==> src/rtl/crc_pkg.sv <==
// Shared definitions for the x^3+1 (poly 1001) 7-bit CRC link: widths, FSM state type
// and the reference CRC function used by both transmit and receive sides.
package crc_pkg;

  localparam int unsigned DATA_W = 7;
  localparam int unsigned CRC_W  = 3;
  localparam int unsigned CW_W   = 10;
  localparam logic [3:0]  POLY   = 4'b1001;

  typedef enum logic [1:0] {StIdle, StSend, StGap} state_e;

  function automatic logic [CRC_W-1:0] crc_calc(input logic [DATA_W-1:0] data);
    logic [CRC_W-1:0] crc;
    crc[0] = data[0] ^ data[3] ^ data[6];
    crc[1] = data[1] ^ data[4];
    crc[2] = data[2] ^ data[5];
    return crc;
  endfunction

endpackage

==> src/rtl/crc_frame_tx_if.sv <==
// Word-in / bit-out link bundle for crc_frame_tx: valid/ready word input and the
// serial codeword output with start/end-of-frame markers.
interface crc_frame_tx_if;
  import crc_pkg::*;

  logic              in_valid;
  logic [DATA_W-1:0] in_data;
  logic              in_ready;
  logic              ser_valid;
  logic              ser_data;
  logic              ser_sof;
  logic              ser_eof;
  logic              ser_ready;

  // Environment side: supplies words and consumes serial bits.
  modport master (
    output in_valid, in_data, ser_ready,
    input  in_ready, ser_valid, ser_data, ser_sof, ser_eof
  );

  // Transmitter side.
  modport slave (
    input  in_valid, in_data, ser_ready,
    output in_ready, ser_valid, ser_data, ser_sof, ser_eof
  );

endinterface

==> src/rtl/crc_p1001_calc.sv <==
// Combinational 7-to-3 CRC for polynomial x^3+1.
module crc_p1001_calc
  import crc_pkg::*;
(
  input  logic [DATA_W-1:0] data,
  output logic [CRC_W-1:0]  crc
);

  assign crc = crc_calc(data);

endmodule

==> src/rtl/crc_frame_tx.sv <==
// Serializes {crc, data} codewords LSB-first with backpressure and optional inter-frame gap.
// Define CRC_ERR_INJECT_EN to add the err_inject port that corrupts crc[0] on acceptance.
module crc_frame_tx
  import crc_pkg::*;
#(
  parameter int unsigned GAP_CYCLES = 0,
  parameter int unsigned CNT_W      = 16
) (
  input  logic                 clk,
  input  logic                 rst,
`ifdef CRC_ERR_INJECT_EN
  input  logic                 err_inject,
`endif
  crc_frame_tx_if.slave        bus,
  output logic [CNT_W-1:0]     frames_sent
);

  localparam int unsigned GapW = (GAP_CYCLES > 0) ? $clog2(GAP_CYCLES + 1) : 1;
  localparam logic [GapW-1:0] GapLast = GapW'((GAP_CYCLES > 0) ? GAP_CYCLES - 1 : 0);

  logic [CRC_W-1:0] crc;
  logic             inj;
  logic [CW_W-1:0]  cw;

  state_e           state_q;
  logic [CW_W-1:0]  shreg_q;
  logic [3:0]       idx_q;
  logic [GapW-1:0]  gap_cnt_q;
  logic [CNT_W-1:0] frames_q;
  logic             in_ready_q;
  logic             ser_valid_q;
  logic             ser_data_q;
  logic             ser_sof_q;
  logic             ser_eof_q;

  crc_p1001_calc u_crc (
    .data (bus.in_data),
    .crc  (crc)
  );

`ifdef CRC_ERR_INJECT_EN
  assign inj = err_inject;
`else
  assign inj = 1'b0;
`endif

  assign cw = {crc[2:1], crc[0] ^ inj, bus.in_data};

  always_ff @(posedge clk or posedge rst) begin
    if (rst) begin
      state_q     <= StIdle;
      shreg_q     <= '0;
      idx_q       <= '0;
      gap_cnt_q   <= '0;
      frames_q    <= '0;
      in_ready_q  <= 1'b0;
      ser_valid_q <= 1'b0;
      ser_data_q  <= 1'b0;
      ser_sof_q   <= 1'b0;
      ser_eof_q   <= 1'b0;
    end else begin
      unique case (state_q)
        StIdle: begin
          in_ready_q <= 1'b1;
          if (bus.in_valid && in_ready_q) begin
            shreg_q     <= cw;
            idx_q       <= '0;
            in_ready_q  <= 1'b0;
            ser_valid_q <= 1'b1;
            ser_data_q  <= cw[0];
            ser_sof_q   <= 1'b1;
            ser_eof_q   <= 1'b0;
            state_q     <= StSend;
          end
        end
        StSend: begin
          // Outputs only move on a handshake so a stalled bit stays put.
          if (bus.ser_ready) begin
            shreg_q <= shreg_q >> 1;
            if (idx_q == 4'd9) begin
              frames_q    <= frames_q + CNT_W'(1);
              ser_valid_q <= 1'b0;
              ser_data_q  <= 1'b0;
              ser_sof_q   <= 1'b0;
              ser_eof_q   <= 1'b0;
              gap_cnt_q   <= '0;
              if (GAP_CYCLES > 0) begin
                state_q <= StGap;
              end else begin
                in_ready_q <= 1'b1;
                state_q    <= StIdle;
              end
            end else begin
              idx_q      <= idx_q + 4'd1;
              ser_data_q <= shreg_q[1];
              ser_sof_q  <= 1'b0;
              ser_eof_q  <= (idx_q == 4'd8);
            end
          end
        end
        StGap: begin
          if (gap_cnt_q == GapLast) begin
            in_ready_q <= 1'b1;
            state_q    <= StIdle;
          end else begin
            gap_cnt_q <= gap_cnt_q + GapW'(1);
          end
        end
        default: state_q <= StIdle;
      endcase
    end
  end

  assign bus.in_ready  = in_ready_q;
  assign bus.ser_valid = ser_valid_q;
  assign bus.ser_data  = ser_data_q;
  assign bus.ser_sof   = ser_sof_q;
  assign bus.ser_eof   = ser_eof_q;
  assign frames_sent   = frames_q;

endmodule
==> src/flat_wrapper.sv <==
// flat-port wrapper written by rule: the top's interface ports become plain ports
module crc_frame_tx_flat import crc_pkg::*;
#(
  parameter int unsigned GAP_CYCLES = 0,
  parameter int unsigned CNT_W      = 16
)
  (clk, rst, frames_sent, bus_in_valid, bus_in_data, bus_ser_ready, bus_in_ready, bus_ser_valid, bus_ser_data, bus_ser_sof, bus_ser_eof);
  crc_frame_tx_if bus_i ();
  input  logic clk;
  input  logic rst;
  output logic [CNT_W-1:0] frames_sent;
  input wire logic [$bits(bus_i.in_valid)-1:0] bus_in_valid;
  input wire logic [$bits(bus_i.in_data)-1:0] bus_in_data;
  input wire logic [$bits(bus_i.ser_ready)-1:0] bus_ser_ready;
  output wire logic [$bits(bus_i.in_ready)-1:0] bus_in_ready;
  output wire logic [$bits(bus_i.ser_valid)-1:0] bus_ser_valid;
  output wire logic [$bits(bus_i.ser_data)-1:0] bus_ser_data;
  output wire logic [$bits(bus_i.ser_sof)-1:0] bus_ser_sof;
  output wire logic [$bits(bus_i.ser_eof)-1:0] bus_ser_eof;
  assign bus_i.in_valid = bus_in_valid;
  assign bus_i.in_data = bus_in_data;
  assign bus_i.ser_ready = bus_ser_ready;
  assign bus_in_ready = bus_i.in_ready;
  assign bus_ser_valid = bus_i.ser_valid;
  assign bus_ser_data = bus_i.ser_data;
  assign bus_ser_sof = bus_i.ser_sof;
  assign bus_ser_eof = bus_i.ser_eof;
  crc_frame_tx #(.GAP_CYCLES(GAP_CYCLES), .CNT_W(CNT_W)) u_core (.clk(clk), .rst(rst), .bus(bus_i), .frames_sent(frames_sent));
endmodule
==> config.mk <==
export PLATFORM = asap7
export DESIGN_NAME = crc_frame_tx_flat
export DESIGN_NICKNAME = d
export VERILOG_FILES = /design/src/rtl/crc_pkg.sv /design/src/rtl/crc_frame_tx_if.sv /design/src/rtl/crc_p1001_calc.sv /design/src/rtl/crc_frame_tx.sv /design/src/flat_wrapper.sv
export SDC_FILE = /design/constraint.sdc
export NUM_CORES = 1
export LEC_CHECK = 0
export BUFFER_PORTS_ARGS = -buffer_cell BUFx2_ASAP7_75t_R
export CORE_AREA = 1 1 7.7 7.9
export CORNER = BC
export CTS_CLUSTER_DIAMETER = 25
export DETAILED_ROUTE_END_ITERATION = 8
export DIE_AREA = 0 0 8.7 8.9
export PLACE_DENSITY = 0.82
export REMOVE_ABC_BUFFERS = 1
export SETUP_SLACK_MARGIN = 30.0
export SYNTH_ARGS = -nofsm -noshare
export SYNTH_HDL_FRONTEND = slang
export SYNTH_HIERARCHICAL = 1
export SYNTH_MINIMUM_KEEP_SIZE = 0
export SYNTH_SLANG_ARGS = --single-unit
==> constraint.sdc <==
# times in ps, capacitances in fF
create_clock -name clk -period 390 [get_ports clk]
set_input_delay 0 -clock clk [delete_from_list [all_inputs] [get_ports clk]]
set_output_delay 0 -clock clk [all_outputs]
set_load 0.5 [all_outputs]
== Word-level counts from Yosys, hierarchy flattened ==
Cells that the tools add are included.
Cells by class
  equality and inequality tests: 9
  mux-type cells: 33
  $add $sub $neg: 3
  bitwise gates (word level): 4
  reduce and logical (&&, ||, !) cells: 12
Operators with widths (count)
  2-to-1 mux 10 bit: 2
  one-hot mux 10 bit (2 select lines): 1
  adder 16 x 1 -> 16 bit, second input constant: 1
  AND reduction 4 bit: 4
  2-to-1 mux 1 bit: 15
  2-to-1 mux 4 bit: 3
  one-hot mux 1 bit (2 select lines): 5
  AND reduction 3 bit: 3
  equality test 4 bit, second input constant: 2
  2-to-1 mux 2 bit: 4
  one-hot mux 4 bit (2 select lines): 1
  inequality test 2 bit, second input constant: 3
  one-hot mux 2 bit (3 select lines): 1
  adder 4 x 1 -> 4 bit, second input constant: 1
  inequality test 2 x 1 -> 1 bit, second input constant: 2
  nonzero test 2 bit: 2
  XOR 1 bit: 4
  one-hot mux 1 bit (3 select lines): 1
  nonzero test 3 bit: 1
  equality test 2 x 1 -> 1 bit, second input constant: 1
  equality test 2 bit, second input constant: 1
  zero test 2 bit: 1
  adder 1 bit, second input constant: 1
  logical AND 1 bit: 1
Word-level totals
  output and inout bits: 21
  logic and storage cells: 71
  bits in registers: 38
  input bits: 11

== Logic depth before layout (Yosys ltp) ==
Gate-level depths: netlist of run 1.
  depth after elaboration: 4
  mapped depth: 5
  depth with buffers taken out: 5

== Cells and area by module ==
The synthesis of run 1 kept the hierarchy.
By module, submodules not included
  crc_frame_tx: times used 1, cells each 154, area an instance 24.699 um^2
  crc_p1001_calc: times used 1, cells each 4, area an instance 0.671 um^2

== Least setup slack after synthesis of run 1 ==
No wires, ideal clock.
  path type: register -> register
  start point: reg u_core.idx_q[1]
  end point: reg u_core.frames_q[14] (netlist: u_core/frames_sent[14])
  cell stages (with the launch flop): 6
  library setup time: 14.7 ps
  setup slack: 186.1 ps
  arrival time: 189.3 ps
  period minus slack after synthesis: 203.9 ps
  cell sequence: DFFASRHQNx1 INVx2 OR4x2 OR3x4 OR5x1 XNOR2x2
Between the ends
  longest elaborated chain between the ends: 2
RTL lines
  start: declaration: RTL line crc_frame_tx.sv:27  | logic [3:0] idx_q;
  start signal: assignment: RTL line crc_frame_tx.sv:94  | idx_q <= idx_q + 4'd1;
  equality test 4 bit: RTL line crc_frame_tx.sv:80  | if (idx_q == 4'd9) begin
  AND reduction 3 bit (no line)
  end signal: assignment: RTL line crc_frame_tx.sv:81  | frames_q <= frames_q + CNT_W'(1);
  end: declaration: RTL line crc_frame_tx.sv:29  | logic [CNT_W-1:0] frames_q;
Every way passes these cells.
A chain may end at the register's enable or synchronous reset.

==> flow_metrics.tcl, run 1 <==
set metrics [dict create \
    outcome "completed" \
    initial_utilization_pct 56.6 \
    grt_pass1_vias 1566 \
    report.final.setup_viol 0 \
    critical_path.startpoint_type "flop" \
    final.setup.tns_ps 0 \
    htreeDepth 2 \
    route.detailed.vias_per_inst 5.83 \
    cts_repair_resize_count 0 \
    timing.critical_path.to_type "flop" \
    clock_latency_ps 38 \
    crit_family "simple AND/OR/NAND/NOR gates" \
    clockRootBuffer "BUFx2_ASAP7_75t_R" \
    finalWirelength_um 432 \
    detailroute.via_count 1668 \
    fin_nets 246 \
    cts_tree "built" \
    yosys_warnings 34 \
    ws_path_type "reg2reg" \
    crit_path_max_incr_delay_ps 94 \
    slew_limit_headroom_pct 34.1 \
    antenna_fix_cells 0 \
    clkSlewWorstSetupHoldPaths_ps 24 \
    chipWidth_um 8.70 \
    pre_cts_ws_ps 132 \
    timing.critical_path.buf_inv 1 \
    layout_common_cells "47 x BUFx2_ASAP7_75t_R, 34 x DFFASRHQNx1_ASAP7_75t_R, 34 x TIEHIx1_ASAP7_75t_R, 23 x INVx1_ASAP7_75t_R, 12 x AOI21x1_ASAP7_75t_R" \
    floorplan.die_area_sq_um 77.4 \
    postCtsSetupRepairBufs 0 \
    cts-buffers-inserted 5 \
    post_synth_instance_area_sq_um 25.4 \
    pin_count_of_the_biggest_net_entering_global_routing 35 \
    pwr_density_cell_nw_per_um2 14900 \
    post_dp_cell_area_sq_um 30.2 \
    clock_path_buffers 2 \
    power_leakage_nw 15.6 \
    drive_above_1_share_pct 35.2 \
    drv.max_cap_violation_count 0 \
    worstPathRequired_ps 414 \
    place.gp.congestion 0.509 \
    area_growth_syn_to_fin_pct 25.1 \
    numPortBuffers 31 \
    timing.fmax_mhz 3760 \
    timing.critical_path.slowest_stage_cell "DFFASRHQNx1_ASAP7_75t_R" \
    fp.coreArea_sq_um 44.8 \
    finClkSkew_ps 3.60 \
    synth.distinct_cells 28 \
    groute.usage.overall_pct 7.38 \
    rsz0062_at_grt "no" \
    timing.critical_path.arrival_ps 290 \
    cts.sinks 34 \
    ioPinCount 32 \
    timing.final.ws_setup_ps 124 \
    final_min_period_over_clock_period_pct 68.1 \
    post-dp-hpwl_um 311 \
    grt_remaining_overflow 0 \
    drtPass1Iterations 4 \
    yosysSeqAreaShare_pct 50.8 \
    post_cts_hold_buffer_count 10 \
    worst_slew_pin_slew_ps 211 \
    synth.ff_latch_count 34 \
    initialDrtViolationCount 39 \
    worstPathCellList "INVx2, NAND2x1, OR4x2, OR5x1, XNOR2x1" \
    critical_path_peak_fanout 21 \
    die_height_um 8.90 \
    row_count 25 \
    peakVddDrop_v 0.00290 \
    drc_violation_count_after_routing 0 \
    hold_violations 0 \
    postSynthAreaPerCell_sq_um 0.161 \
    mostFrequentLayoutCell "BUFx2_ASAP7_75t_R" \
    antenna_violating_nets_post_route 0 \
    syn_inst 158 \
    drv_slew 0 \
    layout.cell_area.non_filler_sq_um 31.7 \
    finalWorstPathRequiredPeriod_ps 266 \
    worstHoldPathType "in2reg" \
    routed_wire_length_per_instance_um 1.51 \
    grt_pass1_wl_um 729 \
]
==> cell families (layout without fill, tap and decap cells) <==
kind of cell           Yosys count  in the layout  synth area share, %
XOR/XNOR                        19             19                 12.5
AND/OR/NAND/NOR                 41             41                 15.8
other                            1             34                0.172
flip-flops                      34             34                 50.8
buffers and inverters           30             75                 6.09
AO/OA/AOI/OAI                   33             33                 14.7
==> synthesized netlist by cell type <==
cell	instances	area (sq um)
OR3x1_ASAP7_75t_R	3	0.262
OR3x4_ASAP7_75t_R	2	0.262
OR2x2_ASAP7_75t_R	1	0.0875
AO22x1_ASAP7_75t_R	1	0.131
AO21x1_ASAP7_75t_R	5	0.437
AND2x2_ASAP7_75t_R	3	0.262
OR5x1_ASAP7_75t_R	4	0.467
XOR2x2_ASAP7_75t_R	2	0.321
NAND2x1_ASAP7_75t_R	10	0.875
XNOR2x2_ASAP7_75t_R	9	1.44
INVx2_ASAP7_75t_R	3	0.175
OR4x1_ASAP7_75t_R	4	0.408
BUFx6f_ASAP7_75t_R	1	0.146
AND3x1_ASAP7_75t_R	2	0.175
INVx1_ASAP7_75t_R	23	1.01
OR4x2_ASAP7_75t_R	3	0.350
OA21x2_ASAP7_75t_R	2	0.204
BUFx2_ASAP7_75t_R	3	0.219
OA211x2_ASAP7_75t_R	8	0.933
AO221x1_ASAP7_75t_R	1	0.146
AOI21x1_ASAP7_75t_R	12	1.40
DFFASRHQNx1_ASAP7_75t_R	34	12.9
XNOR2x1_ASAP7_75t_R	8	1.40
OR5x2_ASAP7_75t_R	1	0.131
NOR2x1_ASAP7_75t_R	7	0.612
TIEHIx1_ASAP7_75t_R	1	0.0437
OAI21x1_ASAP7_75t_R	4	0.467
AND5x1_ASAP7_75t_R	1	0.117
==> routing by layer <==
metal / routed length, um / global-route usage [%] / share of wire (%) / up-vias
M7: 0 / 0 / 0 / -
M1: - / - / - / 633
M2: 153 / 15.3 / 35 / 925
M3: 225 / 15.0 / 52 / 88
M6: 0 / 0 / 0 / 0
M5: 17 / 2.72 / 3.9 / 0
M4: 36 / 3.01 / 8.3 / 22
==> worst paths after layout <==
kind / start / endpoint / slack [ps] / cells past startpoint
hold reg to reg: u_core/shreg_q[2]$_DFFE_PP0P_ / u_core/shreg_q[2]$_DFFE_PP0P_ / 39 / 1
setup reg to reg: u_core/bus.ser_valid$_DFFE_PP0P_ / u_core/frames_sent[6]$_DFFE_PP0P_ / 124 / 5
min in group asynchronous: rst / u_core/shreg_q[8]$_DFFE_PP0P_ / 10 / 2
hold / removal: bus_in_data[5] / u_core/shreg_q[5]$_DFFE_PP0P_ / 2 / 5
max in group asynchronous: rst / u_core/frames_sent[9]$_DFFE_PP0P_ / 344 / 2
setup / recovery: u_core/bus.ser_valid$_DFFE_PP0P_ / u_core/frames_sent[6]$_DFFE_PP0P_ / 124 / 5
==> cell type report <==
type / count / area, sq um
fillers: 251 / 13.1
well taps: 50 / 1.46
flip-flops and latches: 34 / 12.9
inverters: 26 / 1.18
repair buffers: 41 / 2.99
clock buffers: 8 / 0.846
multi-input cells: 93 / 10.9
tie cells: 34 / 1.49
==> worst min-delay path: cells and delay by family <==
family | cells | cell delay, ps
AOI/OAI and AO/OA | 2 | 22
buffers and inverters | 2 | 24
and+or+nand+nor | 1 | 6
==> stage by stage <==
step	util [%]	std cells	hold WS (ps)	total power, mW
finish	70.8	286	1.77	0.474
global route	70.8	286	0.825	0.491
CTS	70.8	286	1.16	0.476
detailed placement	67.3	268	31.4	0.383
global placement	67.3	268	31.4	0.380
floorplan	-	187	15.7	0.346
==> where the power goes <==
| part | switching (mW) | leakage (nW) | internal (mW) | total (mW) |
|---|---|---|---|---|
| logic | 0.0752 | 11.1 | 0.0848 | 0.160 |
| clock network | 0.0437 | 0.641 | 0.0492 | 0.0929 |
| registers | 0.0510 | 3.88 | 0.170 | 0.221 |
| total | 0.170 | 15.6 | 0.304 | 0.474 |
==> registers in the layout, summed over array words and instances (netlist names) <==
name	cells
u_core/bus.ser_valid	1
u_core/bus.in_ready	1
u_core/bus.ser_eof	1
u_core/bus.ser_sof	1
u_core/idx_q	4
u_core/bus.ser_data	1
u_core/frames_sent	16
u_core/shreg_q	9
No activity file was read; power rests on OpenSTA's default activity.
==> run 2, diff against run 1 <==
ABC_AREA = 1   (was not set)
CORE_AREA = 1 1 8.7 8.9   (was 1 1 7.7 7.9)
DIE_AREA = 0 0 9.7 9.9   (was 0 0 8.7 8.9)
PLACE_DENSITY = 0.76   (was 0.82)
clock period = 240 ps   (was 390 ps; I/O delays follow)
==> run 2 against run 1 <==
Compared with the run above: flip-flop and latch count did not move; core utilization shrank 6.7 points; cell count rose by 26%; clock skew up 0.20 ps; combinational power rose by 86%; sequential power is 32% higher; register-to-register slack worse by 87 ps; synthesized cell count up 36%; die area up 24%; global-route usage decreased by 0.77 points; area after synthesis up 17%; critical path type unchanged; critical endpoint is now u_core/frames_sent[12]$_DFFE_PP0P_.
==> flow_metrics.tcl, run 2 <==
set metrics [dict create \
    outcome "completed" \
    mostFrequentLayoutCell "BUFx2_ASAP7_75t_R" \
    timing.critical_path.slowest_stage_cell "DFFASRHQNx1_ASAP7_75t_R" \
    worstHoldPathType "in2reg" \
    power_leakage_nw 19.0 \
    final_min_period_over_clock_period_pct 84.7 \
    post_synth_most_frequent_cells "46 x NOR2x1_ASAP7_75t_R, 34 x DFFASRHQNx1_ASAP7_75t_R, 29 x NAND2x1_ASAP7_75t_R, 26 x INVx1_ASAP7_75t_R, 20 x AO21x1_ASAP7_75t_R" \
    routed_wire_length_per_instance_um 1.35 \
    synth_top_cell_by_area "DFFASRHQNx1_ASAP7_75t_R" \
    final.setup.tns_ps 0 \
    synth_comb_area_leader "simple AND/OR/NAND/NOR gates" \
    hold_violations 0 \
    row_count 28 \
    initialDrtViolationCount 21 \
    cts_tree "built" \
    slew_limit_headroom_pct 76.9 \
    rsz0062_at_grt "no" \
    largest_register_ffs 16 \
    grt_remaining_overflow 0 \
    synth_compound_area_share_pct 12.3 \
    timing.critical_path.to_type "flop" \
    crit_path_max_incr_delay_ps 61 \
    synth.ff_latch_count 34 \
    layout.core_utilization_pct 64.1 \
    clkSlewWorstSetupHoldPaths_ps 24 \
    drv_slew 0 \
    clockRootBuffer "BUFx2_ASAP7_75t_R" \
    antenna_fix_cells 0 \
    cts_repair_resize_count 0 \
    worstPathCellList "INVx2, NOR2x1, NAND2x2, NOR2x2, NAND2x2, NOR2x2, XOR2x2" \
    timing.fmax_mhz 4920 \
    worstPathRequired_ps 265 \
    ioPinCount 32 \
    drtPass1Iterations 3 \
    synth_async_sr_flop_share_pct 100 \
    cts.sinks 34 \
    layout_common_cells "55 x BUFx2_ASAP7_75t_R, 46 x NOR2x1_ASAP7_75t_R, 34 x DFFASRHQNx1_ASAP7_75t_R, 34 x TIEHIx1_ASAP7_75t_R, 29 x NAND2x1_ASAP7_75t_R" \
    fp.coreArea_sq_um 58.0 \
    numPortBuffers 31 \
    initial_utilization_pct 51.3 \
    netlist_top_cells_area "DFFASRHQNx1_ASAP7_75t_R 43%, NOR2x1_ASAP7_75t_R 14%, XOR2x2_ASAP7_75t_R 8.6%" \
    synth_xor_area_share_pct 9.80 \
    post_synth_fa_ha_maj_area_fraction_pct 0 \
    pwr_density_cell_nw_per_um2 19900 \
    die_height_um 9.90 \
    clock_latency_ps 38 \
    nFillCells 334 \
    detailroute.via_count 1950 \
    peakVddDrop_v 0.00405 \
    area_growth_syn_to_fin_pct 25.0 \
    syn_inst 215 \
    finalWirelength_um 487 \
    yosys_most_used_dff "DFFASRHQNx1_ASAP7_75t_R" \
    postSynthAreaPerCell_sq_um 0.138 \
    timing.critical_path.buf_inv 1 \
    dpl.cell_count 334 \
    finalWorstPathRequiredPeriod_ps 203 \
    report.final.setup_viol 0 \
    grt_pass1_wl_um 839 \
    setup.reg_to_reg.worst_slack_ps 37 \
    yosys_warnings 34 \
    pin_count_of_the_biggest_net_entering_global_routing 35 \
    ws_path_type "reg2reg" \
    cts-buffers-inserted 5 \
    grt_pass1_vias 1954 \
    timing.critical_path.arrival_ps 228 \
    floorplan.die_area_sq_um 96.0 \
    htreeDepth 2 \
    synth.most_common_cell "NOR2x1_ASAP7_75t_R" \
    post_synth_instance_area_sq_um 29.7 \
    chipWidth_um 9.70 \
    post-dp-hpwl_um 362 \
    synthDominantCellAreaShare_pct 43.3 \
    place.gp.congestion 0.541 \
    clock_path_buffers 2 \
    worst_slew_pin_slew_ps 73.9 \
    synth.distinct_cells 24 \
    fin_nets 314 \
    worst_hold_slack_ps 1.12 \
    critical_path_peak_fanout 8 \
    critical_path.startpoint_type "flop" \
    finClkSkew_ps 3.80 \
    power.total_mw 0.741 \
    antenna_violating_nets_post_route 0 \
    drv.max_cap_violation_count 0 \
    groute.usage.overall_pct 6.61 \
    crit_family "simple AND/OR/NAND/NOR gates" \
    drc_violation_count_after_routing 0 \
    route.detailed.vias_per_inst 5.42 \
    yosysSeqAreaShare_pct 43.3 \
    post_layout_instance_count_excluding_filler_cells 360 \
    drive_above_1_share_pct 31.3 \
    synth_simple_gate_area_share_pct 28.5 \
]
## run 2: worst min-delay path, cell delays in order
cell                 delay, ps
BUFx2_ASAP7_75t_R           10
BUFx2_ASAP7_75t_R           13
NOR2x1_ASAP7_75t_R           6
AOI21x1_ASAP7_75t_R         15
OAI21x1_ASAP7_75t_R          9
## run 2: kinds of logic after synthesis
| logic type | after synthesis |
|---|---|
| buffers and inverters | 35 |
| XOR/XNOR | 18 |
| AO/OA/AOI/OAI | 37 |
| flip-flops | 34 |
| other | 1 |
| AND/OR/NAND/NOR | 90 |
## run 2: final cells by class
cell class	count	area (sq um)	share of cell area (%)
multi-input combinational	145	15.0	40.5
tap	56	1.63	4.39
tie	34	1.49	4.00
sequential	34	12.9	34.7
inverter	32	1.53	4.12
timing repair buffer	51	3.75	10.1
clock buffer	8	0.846	2.27
## run 2: stage by stage
stage               setup WS [ps]  instance area [sq um]
floorplan                    8.89                   31.0
global placement             46.5                   35.0
detailed placement           42.7                   35.0
CTS                          37.6                   37.2
global route                 32.2                   37.2
finish                       36.8                   37.2
## run 2: path summary, 6_finish.rpt
kind	cells after the start	end	from
worst max-delay path	7	u_core/frames_sent[12]$_DFFE_PP0P_	u_core/idx_q[1]$_DFFE_PP0P_
worst min-delay path	5	u_core/idx_q[2]$_DFFE_PP0P_	bus_ser_ready
worst max register to register	7	u_core/frames_sent[12]$_DFFE_PP0P_	u_core/idx_q[1]$_DFFE_PP0P_
worst min register to register	1	u_core/idx_q[2]$_DFFE_PP0P_	u_core/idx_q[2]$_DFFE_PP0P_
max in group asynchronous	5	u_core/frames_sent[2]$_DFFE_PP0P_	rst
min in group asynchronous	5	u_core/shreg_q[8]$_DFFE_PP0P_	rst
## run 2: routing by layer
layer | vias up | GRT usage (%) | wire length [um]
M7 | - | 0 | 0
M6 | 0 | 0 | 0
M5 | 0 | 2.77 | 24
M4 | 25 | 2.27 | 32
M3 | 77 | 13.0 | 233
M2 | 1056 | 14.3 | 196
M1 | 792 | - | -
## run 2: repair_timing
item | 4_1_cts | 5_1_grt
endpoints found under the hold margin | 49 | 0
hold buffers | 18 | 0
setup buffers | 0 | 0
## run 2: power breakdown
| group | total [mW] | switching (mW) | internal (mW) | leakage, nW |
|---|---|---|---|---|
| logic | 0.298 | 0.155 | 0.143 | 14.6 |
| registers | 0.291 | 0.0524 | 0.239 | 3.71 |
| clock network | 0.151 | 0.0714 | 0.0799 | 0.641 |
==> run 3, diff against run 2 <==
CORE_AREA = 1 1 8.3 8.5   (was 1 1 8.7 8.9)
DIE_AREA = 0 0 9.3 9.5   (was 0 0 9.7 9.9)
PLACE_DENSITY = 0.8   (was 0.76)
clock period = 200 ps   (was 240 ps; I/O delays follow)
==> run 3 against run 2 <==
Compared with the run above: worst hold slack improved by 2.0 ps; register-to-register slack got worse by 6 ps; combinational power rose by 40%; fmax rose by 20%; clock skew fell by 0.93 ps; sequential power rose by 15%; global-route usage rose by 0.85 points; critical path type unchanged; largest power group unchanged.
==> flow_metrics.tcl, run 3 (synthesized netlist as in run 2, its figures left out) <==
set metrics [dict create \
    cts_tree "built" \
    final_min_period_over_clock_period_pct 84.8 \
    busiest_layer "M2" \
    timing.critical_path.slowest_stage_cell "DFFASRHQNx1_ASAP7_75t_R" \
    worstPathCellList "INVx2, NOR2x1, NAND2x2, NOR2x2, BUFx6f, NAND2x1, XOR2x2" \
    drtPass1Iterations 4 \
    drive_above_1_share_pct 35.4 \
    finalWirelength_um 497 \
    layout.cell_area.non_filler_sq_um 38.9 \
    die_height_um 9.50 \
    antenna_violating_nets_post_route 0 \
    slew_limit_headroom_pct 75.8 \
    grt_pass1_vias 1931 \
    critical_path.startpoint_type "flop" \
    clock_latency_ps 38 \
    cts-buffers-inserted 5 \
    clockRootBuffer "BUFx2_ASAP7_75t_R" \
    power.net_switching_mw 0.348 \
    fp.coreArea_sq_um 52.8 \
    critical_path_peak_fanout 6 \
    antenna_fix_cells 0 \
    initial_utilization_pct 56.4 \
    area_growth_syn_to_fin_pct 30.7 \
    routed_wire_length_per_instance_um 1.33 \
    post_dp_cell_area_sq_um 35.2 \
    fin_nets 329 \
    row_count 27 \
    initialDrtViolationCount 23 \
    worstPathRequired_ps 225 \
    htreeDepth 2 \
    peakVddDrop_v 0.00705 \
    rsz0062_at_grt "yes" \
    drv.max_cap_violation_count 0 \
    power_leakage_nw 21.1 \
    clkSlewWorstSetupHoldPaths_ps 22 \
    layout_common_cells "55 x BUFx2_ASAP7_75t_R, 45 x NOR2x1_ASAP7_75t_R, 34 x DFFASRHQNx1_ASAP7_75t_R, 34 x TIEHIx1_ASAP7_75t_R, 28 x NAND2x1_ASAP7_75t_R" \
    drv_slew 0 \
    timing.critical_path.arrival_ps 195 \
    clock_path_buffers 2 \
    hold_violations 0 \
    post-dp-hpwl_um 352 \
    m3_track_utilization_from_global_routing_pct 14.4 \
    cts.sinks 34 \
    finalWorstPathRequiredPeriod_ps 170 \
    numPortBuffers 31 \
    place.gp.congestion 0.521 \
    grt_pass1_wl_um 846 \
    ws_path_type "reg2reg" \
    floorplan.die_area_sq_um 88.4 \
    grt_remaining_overflow 0 \
    mostFrequentLayoutCell "BUFx2_ASAP7_75t_R" \
    route.detailed.vias_per_inst 5.50 \
    globalRoutem2Util_pct 17.0 \
    timing.critical_path.to_type "flop" \
    pin_count_of_the_biggest_net_entering_global_routing 35 \
    power_report.internal_total_mw 0.584 \
    groute.usage.overall_pct 7.45 \
    share_clk_of_total_power_pct 19.5 \
    timing.fmax_mhz 5900 \
    ioPinCount 32 \
    pwr_density_cell_nw_per_um2 24000 \
    worstHoldPathType "in2reg" \
    power.combinational.fraction_pct 44.6 \
    drc_violation_count_after_routing 0 \
    outcome "completed" \
    grtUsagem4_pct 2.30 \
    switching_share_pct 37.3 \
    power_frac_seq_pct 35.9 \
    worst_slew_pin_slew_ps 77.5 \
    largest_register_ffs 16 \
    finClkSkew_ps 2.87 \
    detailroute.via_count 2050 \
    final.setup.tns_ps 0 \
    chipWidth_um 9.30 \
    report.final.setup_viol 0 \
    crit_path_max_incr_delay_ps 49 \
]
-- run 3: final timing paths --
check / depth (start not counted) / endpoint / start / slack (ps)
max: 7 / u_core/frames_sent[7]$_DFFE_PP0P_ / u_core/idx_q[1]$_DFFE_PP0P_ / 30
min: 5 / u_core/idx_q[1]$_DFFE_PP0P_ / bus_ser_ready / 3
max reg2reg: 7 / u_core/frames_sent[7]$_DFFE_PP0P_ / u_core/idx_q[1]$_DFFE_PP0P_ / 30
min reg2reg: 2 / u_core/bus.in_ready$_DFFE_PP0P_ / u_core/bus.in_ready$_DFFE_PP0P_ / 50
max in group asynchronous: 5 / u_core/bus.ser_valid$_DFFE_PP0P_ / rst / 169
min in group asynchronous: 5 / u_core/frames_sent[14]$_DFFE_PP0P_ / rst / 9
-- run 3: metrics by stage --
stage / std cells / utilization, % / hold WS, ps / power [mW] / worst slack (ps)
detailed placement: 335 / 66.8 / 28.3 / 0.711 / 15.8
CTS: 366 / 72.2 / 0.737 / 0.925 / 27.7
global placement: 335 / 66.8 / 28.2 / 0.709 / 18.3
finish: 373 / 73.7 / 3.14 / 0.932 / 30.5
floorplan: 245 / - / 11.9 / 0.649 / -31.1
global route: 373 / 73.7 / 2.42 / 0.965 / 25.9
-- run 3: routing by layer --
layer | wire, um | share of wire, %
M2 | 196 | 39
M3 | 244 | 49
M4 | 35 | 7.0
M5 | 20 | 4.0
M6 | 0 | 0
M7 | 0 | 0
-- run 3: cell type report --
type                    count  area [sq um]
inverters                  32          1.56
repair buffers             66          5.23
multi-input cells         145          15.3
well taps                  54          1.57
clock buffers               8         0.846
tie cells                  34          1.49
flip-flops and latches     34          12.9
fillers                   280          13.9
-- run 3: power groups by stage --
stage	Sequential (mW)	Clock, mW	Combinational (mW)
after floorplan	0.365	0	0.284
after global placement	0.351	0	0.359
after detailed placement	0.351	0	0.359
after CTS	0.334	0.183	0.408
after global routing	0.338	0.191	0.437
final	0.334	0.182	0.416
-- run 3: what timing repair did --
action | 4_1_cts | 5_1_grt
setup endpoints to repair | 26 | 21
resized for setup | 4 | 3
setup buffers | 7 | 5
pin swaps | 3 | 3
endpoints found under the hold margin | 49 | 2
hold buffers | 16 | 2
gates cloned | 0 | 0
-- run 3: worst max-delay path, delay by kind of cell, from the launching register on --
kind / cells / cell delay, ps
buffers and inverters: 2 / 28
AND/OR/NAND/NOR: 4 / 54
XOR/XNOR: 1 / 25
flip-flops: 1 / 49
